$ cat src/rtl/omp_ctrl.sv
// OMP iteration sequencer: drives argmax (A), MGS (B) and back-substitution (C)
// blocks, keeps the selected support set and guards every wait with a watchdog.
module omp_ctrl #(
    parameter int MAX_ITER = 32,
    parameter int TIMEOUT  = 4096
) (
    input  logic       clk,
    input  logic       rst_n,
    input  logic       start,
    input  logic [5:0] K_target,
    input  logic [2:0] M_limit_in,
    output logic       start_a,
    input  logic       done_a,
    input  logic [5:0] lambda_a,
    output logic       start_b,
    input  logic       done_b,
    output logic [5:0] lambda,
    output logic [4:0] current_i,
    output logic [2:0] M_limit,
    output logic       start_c,
    input  logic       done_c,
    input  logic [4:0] supp_rd_addr,
    output logic [5:0] supp_rd_data,
    output logic [5:0] n_support,
    output logic       busy,
    output logic       done,
    output logic       early_stop,
    output logic       timeout_err
);

    typedef enum logic [3:0] {
        IDLE, A_ST, A_WT, CHK, B_ST, B_WT, NXT, C_ST, C_WT, FIN, ERR
    } state_t;

    state_t      r_state;
    state_t      w_next;
    logic [5:0]  r_keff;
    logic [5:0]  r_i;
    logic [5:0]  r_lambda;
    logic [5:0]  r_n;
    logic [2:0]  r_mlim;
    logic        r_es;
    logic        r_to;
    logic [15:0] r_wd;
    logic [5:0]  r_supp [32];

    logic [5:0]  w_keff;
    logic        w_hit;
    logic        w_wd_exp;
    logic        w_in_wt;

    assign w_keff = (K_target > 6'(MAX_ITER)) ? 6'(MAX_ITER) : K_target;
    assign w_wd_exp = (r_wd == 16'(TIMEOUT - 1));
    assign w_in_wt = (r_state == A_WT) || (r_state == B_WT) ||
                     (r_state == C_WT);

    // Entries at or beyond n_support are stale and must never match.
    always_comb begin
        w_hit = 1'b0;
        for (int j = 0; j < 32; j++) begin
            if ((6'(j) < r_n) && (r_supp[j] == r_lambda)) begin
                w_hit = 1'b1;
            end
        end
    end

    always_comb begin
        w_next = r_state;
        unique case (r_state)
            IDLE: begin
                if (start) begin
                    w_next = (w_keff == 6'd0) ? FIN : A_ST;
                end
            end
            A_ST: w_next = A_WT;
            A_WT: begin
                if (done_a) w_next = CHK;
                else if (w_wd_exp) w_next = ERR;
            end
            CHK:  w_next = w_hit ? C_ST : B_ST;
            B_ST: w_next = B_WT;
            B_WT: begin
                if (done_b) w_next = NXT;
                else if (w_wd_exp) w_next = ERR;
            end
            NXT:  w_next = ((r_i + 6'd1) == r_keff) ? C_ST : A_ST;
            C_ST: w_next = C_WT;
            C_WT: begin
                if (done_c) w_next = FIN;
                else if (w_wd_exp) w_next = ERR;
            end
            FIN:  w_next = IDLE;
            ERR:  w_next = IDLE;
            default: w_next = IDLE;
        endcase
    end

    always_ff @(posedge clk or negedge rst_n) begin
        if (!rst_n) begin
            r_state  <= IDLE;
            r_keff   <= 6'd0;
            r_i      <= 6'd0;
            r_lambda <= 6'd0;
            r_n      <= 6'd0;
            r_mlim   <= 3'd0;
            r_es     <= 1'b0;
            r_to     <= 1'b0;
            r_wd     <= 16'd0;
        end else begin
            r_state <= w_next;
            if ((r_state == IDLE) && start) begin
                r_keff <= w_keff;
                r_mlim <= M_limit_in;
                r_i    <= 6'd0;
                r_n    <= 6'd0;
                r_es   <= 1'b0;
                r_to   <= 1'b0;
            end
            if ((r_state == A_WT) && done_a) begin
                r_lambda <= lambda_a;
            end
            if (r_state == CHK) begin
                if (w_hit) r_es <= 1'b1;
                else r_n <= r_n + 6'd1;
            end
            if (r_state == NXT) begin
                r_i <= r_i + 6'd1;
            end
            if (w_next == ERR) begin
                r_to <= 1'b1;
            end
            r_wd <= w_in_wt ? r_wd + 16'd1 : 16'd0;
        end
    end

    always_ff @(posedge clk) begin
        if ((r_state == CHK) && !w_hit) begin
            r_supp[r_i[4:0]] <= r_lambda;
        end
    end

    assign start_a      = (r_state == A_ST);
    assign start_b      = (r_state == B_ST);
    assign start_c      = (r_state == C_ST);
    assign done         = (r_state == FIN) || (r_state == ERR);
    assign busy         = (r_state != IDLE) && !done;
    assign lambda       = r_lambda;
    assign current_i    = r_i[4:0];
    assign M_limit      = r_mlim;
    assign n_support    = r_n;
    assign early_stop   = r_es;
    assign timeout_err  = r_to;
    assign supp_rd_data = r_supp[supp_rd_addr];

endmodule
$ cat config.mk
export PLATFORM = asap7
export DESIGN_NAME = omp_ctrl
export DESIGN_NICKNAME = d
export VERILOG_FILES = /design/src/rtl/omp_ctrl.sv
export SDC_FILE = /design/constraint.sdc
export NUM_CORES = 1
export LEC_CHECK = 0
export BUFFER_PORTS_ARGS = -buffer_cell BUFx2_ASAP7_75t_R
export CAP_MARGIN = 20
export CORE_MARGIN = 1
export CORE_UTILIZATION = 45
export CORNER = TC
export DETAILED_ROUTE_END_ITERATION = 10
export SYNTH_ARGS = -nofsm -noshare
export SYNTH_HDL_FRONTEND = slang
export SYNTH_SLANG_ARGS = --single-unit
$ cat constraint.sdc
# times in ps, capacitances in fF
create_clock -name clk -period 830 [get_ports clk]
set_input_delay 166 -clock clk [delete_from_list [all_inputs] [get_ports clk]]
set_output_delay 166 -clock clk [all_outputs]
set_load 1 [all_outputs]
==> results of run 1 <==
-- flip-flops by register name, indices dropped and copies added (netlist names) --
signal and flops:
r_supp 192, r_wd 16, lambda 6, n_support 6, r_i 6, r_keff 6, r_state 4, M_limit 3
early_stop 1, timeout_err 1
-- cell usage after synthesis --
library cell and number:
AND2x2 43, AND3x1 151, AND4x1 98, AND5x1 7, AND5x2 1, AO211x2 1, AO21x1 116, AO221x1 1
AO22x1 3, AO32x1 2, AOI211x1 1, AOI21x1 153, AOI22x1 2, BUFx2 104, BUFx3 22, BUFx4f 5
BUFx6f 12, DFFASRHQNx1 49, DFFHQNx1 192, INVx1 138, INVx2 1, INVx3 1, NAND2x1 133, NAND2x2 2
NAND3x1 8, NOR2x1 32, NOR3x1 2, OA211x2 99, OA21x2 73, OA33x2 1, OAI21x1 13, OAI22x1 1
OR2x2 11, OR3x1 69, OR4x1 22, OR5x1 5, TIEHIx1 1, XNOR2x1 2, XNOR2x2 174, XOR2x1 1
XOR2x2 22
-- per-stage QoR --
stage                     setup WS, ps  total power (uW)  utilization (%)  cells
after floorplan                    294               986                -   1822
after global placement             187              1060             45.8   1924
after detailed placement           185              1060             45.8   1924
after CTS                          185              1330             47.1   1952
after global routing               144              1370             47.1   1952
final                              145              1330             47.1   1952
-- metal layers --
metal	share of wire (%)	up-vias
M1	-	6086
M2	40	9348
M3	48	984
M4	10	72
M5	1.5	4
M6	0	0
M7	0	-
-- final cells by class --
class                           instances  share of cell area, %
Multi-Input combinational cell       1249                   57.5
Sequential cell                       241                   31.4
Timing Repair Buffer                   79                   2.96
Inverter                              140                   2.60
Clock buffer                           24                   2.52
Tap cell                              166                   2.04
Tie cell                               49                  0.902
Clock inverter                          4                  0.129
-- worst max-delay path, cell delays in order --
cell,delay [ps]
BUFx5,48
BUFx6f,70
NAND2x1,15
OA211x2,38
OR3x1,30
AND3x1,19
OR3x1,30
OA21x2,19
BUFx2,20
-- power by group --
group	internal (uW)	leakage [uW]	switching [uW]
clock network	152	0.00952	130
logic	321	0.153	295
registers	384	0.0487	51.9
total	856	0.211	477
-- how the worst min path moves through the flow --
stage                     slack [ps]              endpoint
after floorplan                   56  early_stop$_DFF_PN0_
after global placement            58  early_stop$_DFF_PN0_
after detailed placement          58  early_stop$_DFF_PN0_
after CTS                         58  early_stop$_DFF_PN0_
after global routing              60  early_stop$_DFF_PN0_
final                             58  early_stop$_DFF_PN0_
-- logic make-up after synthesis --
logic type	after synthesis	share of synthesized area [%]
simple gates	584	23.7
flops	241	32.5
other cells	1	0.0191
compound gates	466	21.9
buf+inv	283	7.86
xor+xnor	199	14.0
==> flow_summary_export.csv, run 1 <==
group,metric,value,unit
finish,diodes,0,
die,fp.dieW,24.6,um
sta,slew_headroom,32.3,%
logic_synthesis,netlist_area,229,um^2
die,io_pins,59,
worst_hold_path,min_path_cells,1,
setup_path,arrival,519,ps
logic_synthesis,ys_types,41,
global_routing,use_m2,28.0,%
die,row_count,83,
clock_network,cts_resized,0,
setup_path,endpoint,"supp_rd_data[3]",
pwr,power_leakage,0.211,uW
logic_synthesis,synth_area_leaders,"DFFHQNx1, XNOR2x2, DFFASRHQNx1, AOI21x1, AND3x1",
detailed_routing,routedWlPerCell,2.96,um
placed_design,dp_hpwl,4030,um
logic_synthesis,synth_area_leader_cell,"DFFHQNx1",
pwr,max-vdd-ir-drop,1.94,mV
die,coreArea,505,um^2
setup_path,critPathLaunch,"supp_rd_addr[1]",
global_routing,grt_max_degree,139,
sta,period_share,82.5,%
global_routing,globalRoute.busiestLayer,"M2",
finish,drive_above_1_share,30.0,%
logic_synthesis,ys_seq_area_share,32.5,%
clock_network,cts_hold_buf,0,
sta,finalMaxSlewViolations,0,
global_routing,grt_pass1_vias,14100,
clock_network,path_clk_slew,16,ps
finish,nets,1802,
sta,max_freq,1460,MHz
sta,setup_tns,0,ps
clock_network,cts_root_buf,"BUFx8",
detailed_routing,wl_m2,2340,um
setup_path,required,664,ps
clock_network,post-cts-setup-buffers,0,
setup_path,reg2regPathDepth,10,
die,die_area,603,um^2
global_routing,track_usage,11.2,%
setup_path,worst-setup-path-type,"in2out",
finish,final_common_cell,"DFFHQNx1",
global_routing,grt_remaining_overflow,0,
logic_synthesis,synth_top_area_share,24.4,%
sta,fin_skew,9.45,ps
sta,finalSetupViolCount,0,
flow_run,maxCapViolations,0,
clock_network,cts.sinks,241,
pwr,p_per_area,5610,nW/um^2
setup_path,end_kind,"primary output",
status,status,"finished, final reports clean",
setup_path,r2r_end,"r_supp[21][2]$_DFFE_PP_",
global_routing,m3_usage,22.3,%
setup_path,critPathMaxFanout,76,
placed_design,dpl_cell_area,231,um^2
setup_path,critPathLaunchType,"primary input",
setup_path,worstReg2RegStart,"lambda[3]$_DFFE_PN0P_",
detailed_routing,dr_wl_m4,578,um
clock_network,clk_path_buf_depth,3,
finish,multiInputGateArea,136,um^2
detailed_routing,drc,0,
finish,regArea,74.6,um^2
logic_synthesis,yosys_warnings,1,
sta,rsz0062_at_grt,"false",
setup_path,r2r_setup_slack,192,ps
placed_design,gp_congestion,0.602,
finish,num-fill-cells,2565,
die,die_y,24.6,um
clock_network,cts_made_buffers,16,
sta,max_slew.worst_pin.slew,217,ps
logic_synthesis,avgSynthCellArea,0.129,um^2
detailed_routing,antenna_left,0,
clock_network,insertion_delay,88,ps
global_routing,use_m4,2.49,%
placed_design,port-buffer-count,58,
clock_network,cts_tree,"done",
sta,finalCriticalPeriod,685,ps
die,start_util,45.4,%
detailed_routing,wl_m3,2780,um
detailed_routing,num_vias,16500,
global_routing,grt_pass1_wl,8470,um
logic_synthesis,synth_cells,1774,
clock_network,h-tree-depth,1,
sta,hold_violations,0,
detailed_routing,drt-vias-per-instance,8.45,
logic_synthesis,ys_ff_latch,241,
sta,hold_ws,58.3,ps
finish,final_area,238,um^2
detailed_routing,drt_wl_total,5780,um
finish,final_cell_mix,"DFFHQNx1, XNOR2x2, AOI21x1",
worst_hold_path,hold_path.startpoint,"early_stop$_DFF_PN0_",
worst_hold_path,worstHoldPathType,"reg2reg",
detailed_routing,drt_iter0_markers,464,
finish,area_growth,3.69,%
detailed_routing,first_pass_iters,4,
Power figures use the tool's default switching activity.
==> run 2, diff against run 1 <==
==> constraint.sdc (replaced) <==
# times in ps, capacitances in fF
create_clock -name clk -period 695 [get_ports clk]
set_input_delay 139 -clock clk [delete_from_list [all_inputs] [get_ports clk]]
set_output_delay 139 -clock clk [all_outputs]
set_load 1 [all_outputs]
==> flow_summary_export.csv, run 2 (synthesis gave the netlist of run 1 again) <==
group,metric,value,unit
status,status,"finished, final reports clean",
die,fp.dieW,24.6,um
setup_path,r2r_setup_slack,79,ps
placed_design,port-buffer-count,58,
clock_network,cts_resized,0,
clock_network,cts_made_buffers,16,
clock_network,cts_hold_buf,0,
global_routing,grt_pass1_wl,8580,um
sta,max_freq,1620,MHz
setup_path,required,769,ps
setup_path,end_kind,"flip-flop",
detailed_routing,drt_iter0_markers,388,
setup_path,reg2regPathDepth,10,
finish,drive_above_1_share,30.1,%
global_routing,track_usage,11.3,%
finish,final_common_cell,"DFFHQNx1",
finish,diodes,0,
finish,area_growth,3.96,%
global_routing,grt_max_degree,153,
sta,finalSetupViolCount,0,
clock_network,cts_tree,"done",
sta,rsz0062_at_grt,"false",
finish,regArea,74.6,um^2
sta,hold_violations,0,
sta,setup_tns,0,ps
die,coreArea,505,um^2
placed_design,dp_hpwl,4080,um
detailed_routing,num_vias,16400,
clock_network,path_clk_slew,15,ps
setup_path,worstReg2RegStart,"lambda[4]$_DFFE_PN0P_",
setup_path,cp_cell_sequence,"BUFx6f, XNOR2x2, AND4x1, AO22x1, OR5x1, OR3x1, NOR3x1, BUFx24, AND3x1, AOI21x1",
clock_network,cts.sinks,241,
sta,finalCriticalPeriod,616,ps
worst_hold_path,worstHoldPathType,"reg2reg",
global_routing,grt_remaining_overflow,0,
die,row_count,83,
sta,max_slew.worst_pin.slew,196,ps
pwr,power_leakage,0.212,uW
setup_path,arrival,690,ps
finish,fin_cells,1955,
die,io_pins,59,
worst_hold_path,hold_path.startpoint,"early_stop$_DFF_PN0_",
setup_path,cp_top_family,"simple AND/OR/NAND/NOR gates",
placed_design,dpl_cell_area,232,um^2
setup_path,crit_slowest_cell,"DFFASRHQNx1",
die,start_util,45.4,%
clock_network,h-tree-depth,1,
clock_network,post-cts-setup-buffers,0,
placed_design,gp_congestion,0.604,
finish,final_cell_mix,"DFFHQNx1, XNOR2x2, AOI21x1",
placed_design,placed_cells,1927,
sta,period_share,88.7,%
detailed_routing,drt-vias-per-instance,8.40,
setup_path,critPathBufInv,2,
die,die_area,603,um^2
placed_design,post-place-ws,114,ps
finish,largest_register_ffs,192,
pwr,max-vdd-ir-drop,3.09,mV
flow_run,maxCapViolations,0,
die,die_y,24.6,um
global_routing,grt_pass1_vias,14000,
finish,multiInputGateArea,136,um^2
finish,final_area,238,um^2
detailed_routing,drt_wl_total,5890,um
finish,num-fill-cells,2550,
detailed_routing,routedWlPerCell,3.01,um
setup_path,r2r_end,"r_supp[7][0]$_DFFE_PP_",
detailed_routing,first_pass_iters,6,
sta,fin_skew,8.63,ps
worst_hold_path,min_to,"early_stop$_DFF_PN0_",
setup_path,critPathMaxFanout,152,
detailed_routing,drc,0,
sta,layout_setup_ws,78.6,ps
setup_path,critPathLaunchType,"flip-flop",
clock_network,cts_root_buf,"BUFx8",
clock_network,clk_path_buf_depth,3,
sta,slew_headroom,38.9,%
detailed_routing,antenna_left,0,
clock_network,insertion_delay,88,ps
setup_path,worst-setup-path-type,"reg2reg",
worst_hold_path,min_path_cells,1,
finish,nets,1805,
pwr,p_per_area,6680,nW/um^2
setup_path,max_stage_delay,132,ps
sta,finalMaxSlewViolations,0,
## run 2: cell count changes in the layout (fill, tap and decap cells not counted), sizes merged
cell / change
BUF: +4
CKINVDC: +1
INV: -2
## run 2: worst max path at each step
stage	startpoint	to	slack, ps	cells after the start
after global placement	supp_rd_addr[1]	supp_rd_data[5]	113	9
after global routing	lambda[4]$_DFFE_PN0P_	r_supp[7][0]$_DFFE_PP_	70	10
after floorplan	supp_rd_addr[1]	supp_rd_data[0]	213	8
final	lambda[4]$_DFFE_PN0P_	r_supp[7][0]$_DFFE_PP_	79	10
after CTS	supp_rd_addr[1]	supp_rd_data[1]	114	9
after detailed placement	supp_rd_addr[1]	supp_rd_data[1]	114	9
## run 2: metal layers
| layer | part of all wire (%) | GRT usage (%) | wire [um] |
|---|---|---|---|
| M5 | 2.1 | 1.71 | 123 |
| M3 | 48 | 22.4 | 2820 |
| M4 | 10 | 3.20 | 591 |
| M6 | 0.017 | 0 | 1 |
| M7 | 0 | 0 | 0 |
| M2 | 40 | 27.8 | 2350 |
## run 2: cell type report
class | instances | area share, %
repair buffers | 82 | 3.16
multi-input cells | 1249 | 57.3
inverters | 140 | 2.59
well taps | 166 | 2.03
tie cells | 49 | 0.900
clock inverters | 3 | 0.208
flip-flops and latches | 241 | 31.3
clock buffers | 25 | 2.50
## run 2: metrics by stage
stage	hold slack (ps)	util, %	total power (uW)
2_1_floorplan	55.8	-	1180
3_3_place_gp	58.4	45.9	1260
3_5_place_dp	59.0	45.9	1260
4_1_cts	58.6	47.2	1590
5_1_grt	60.8	47.2	1640
6_report	58.4	47.2	1590
## run 2: where the power goes
group	switching, uW	internal [uW]	total (uW)
sequential	56.6	459	515
combinational	358	382	741
clock	155	179	334
total	570	1020	1590
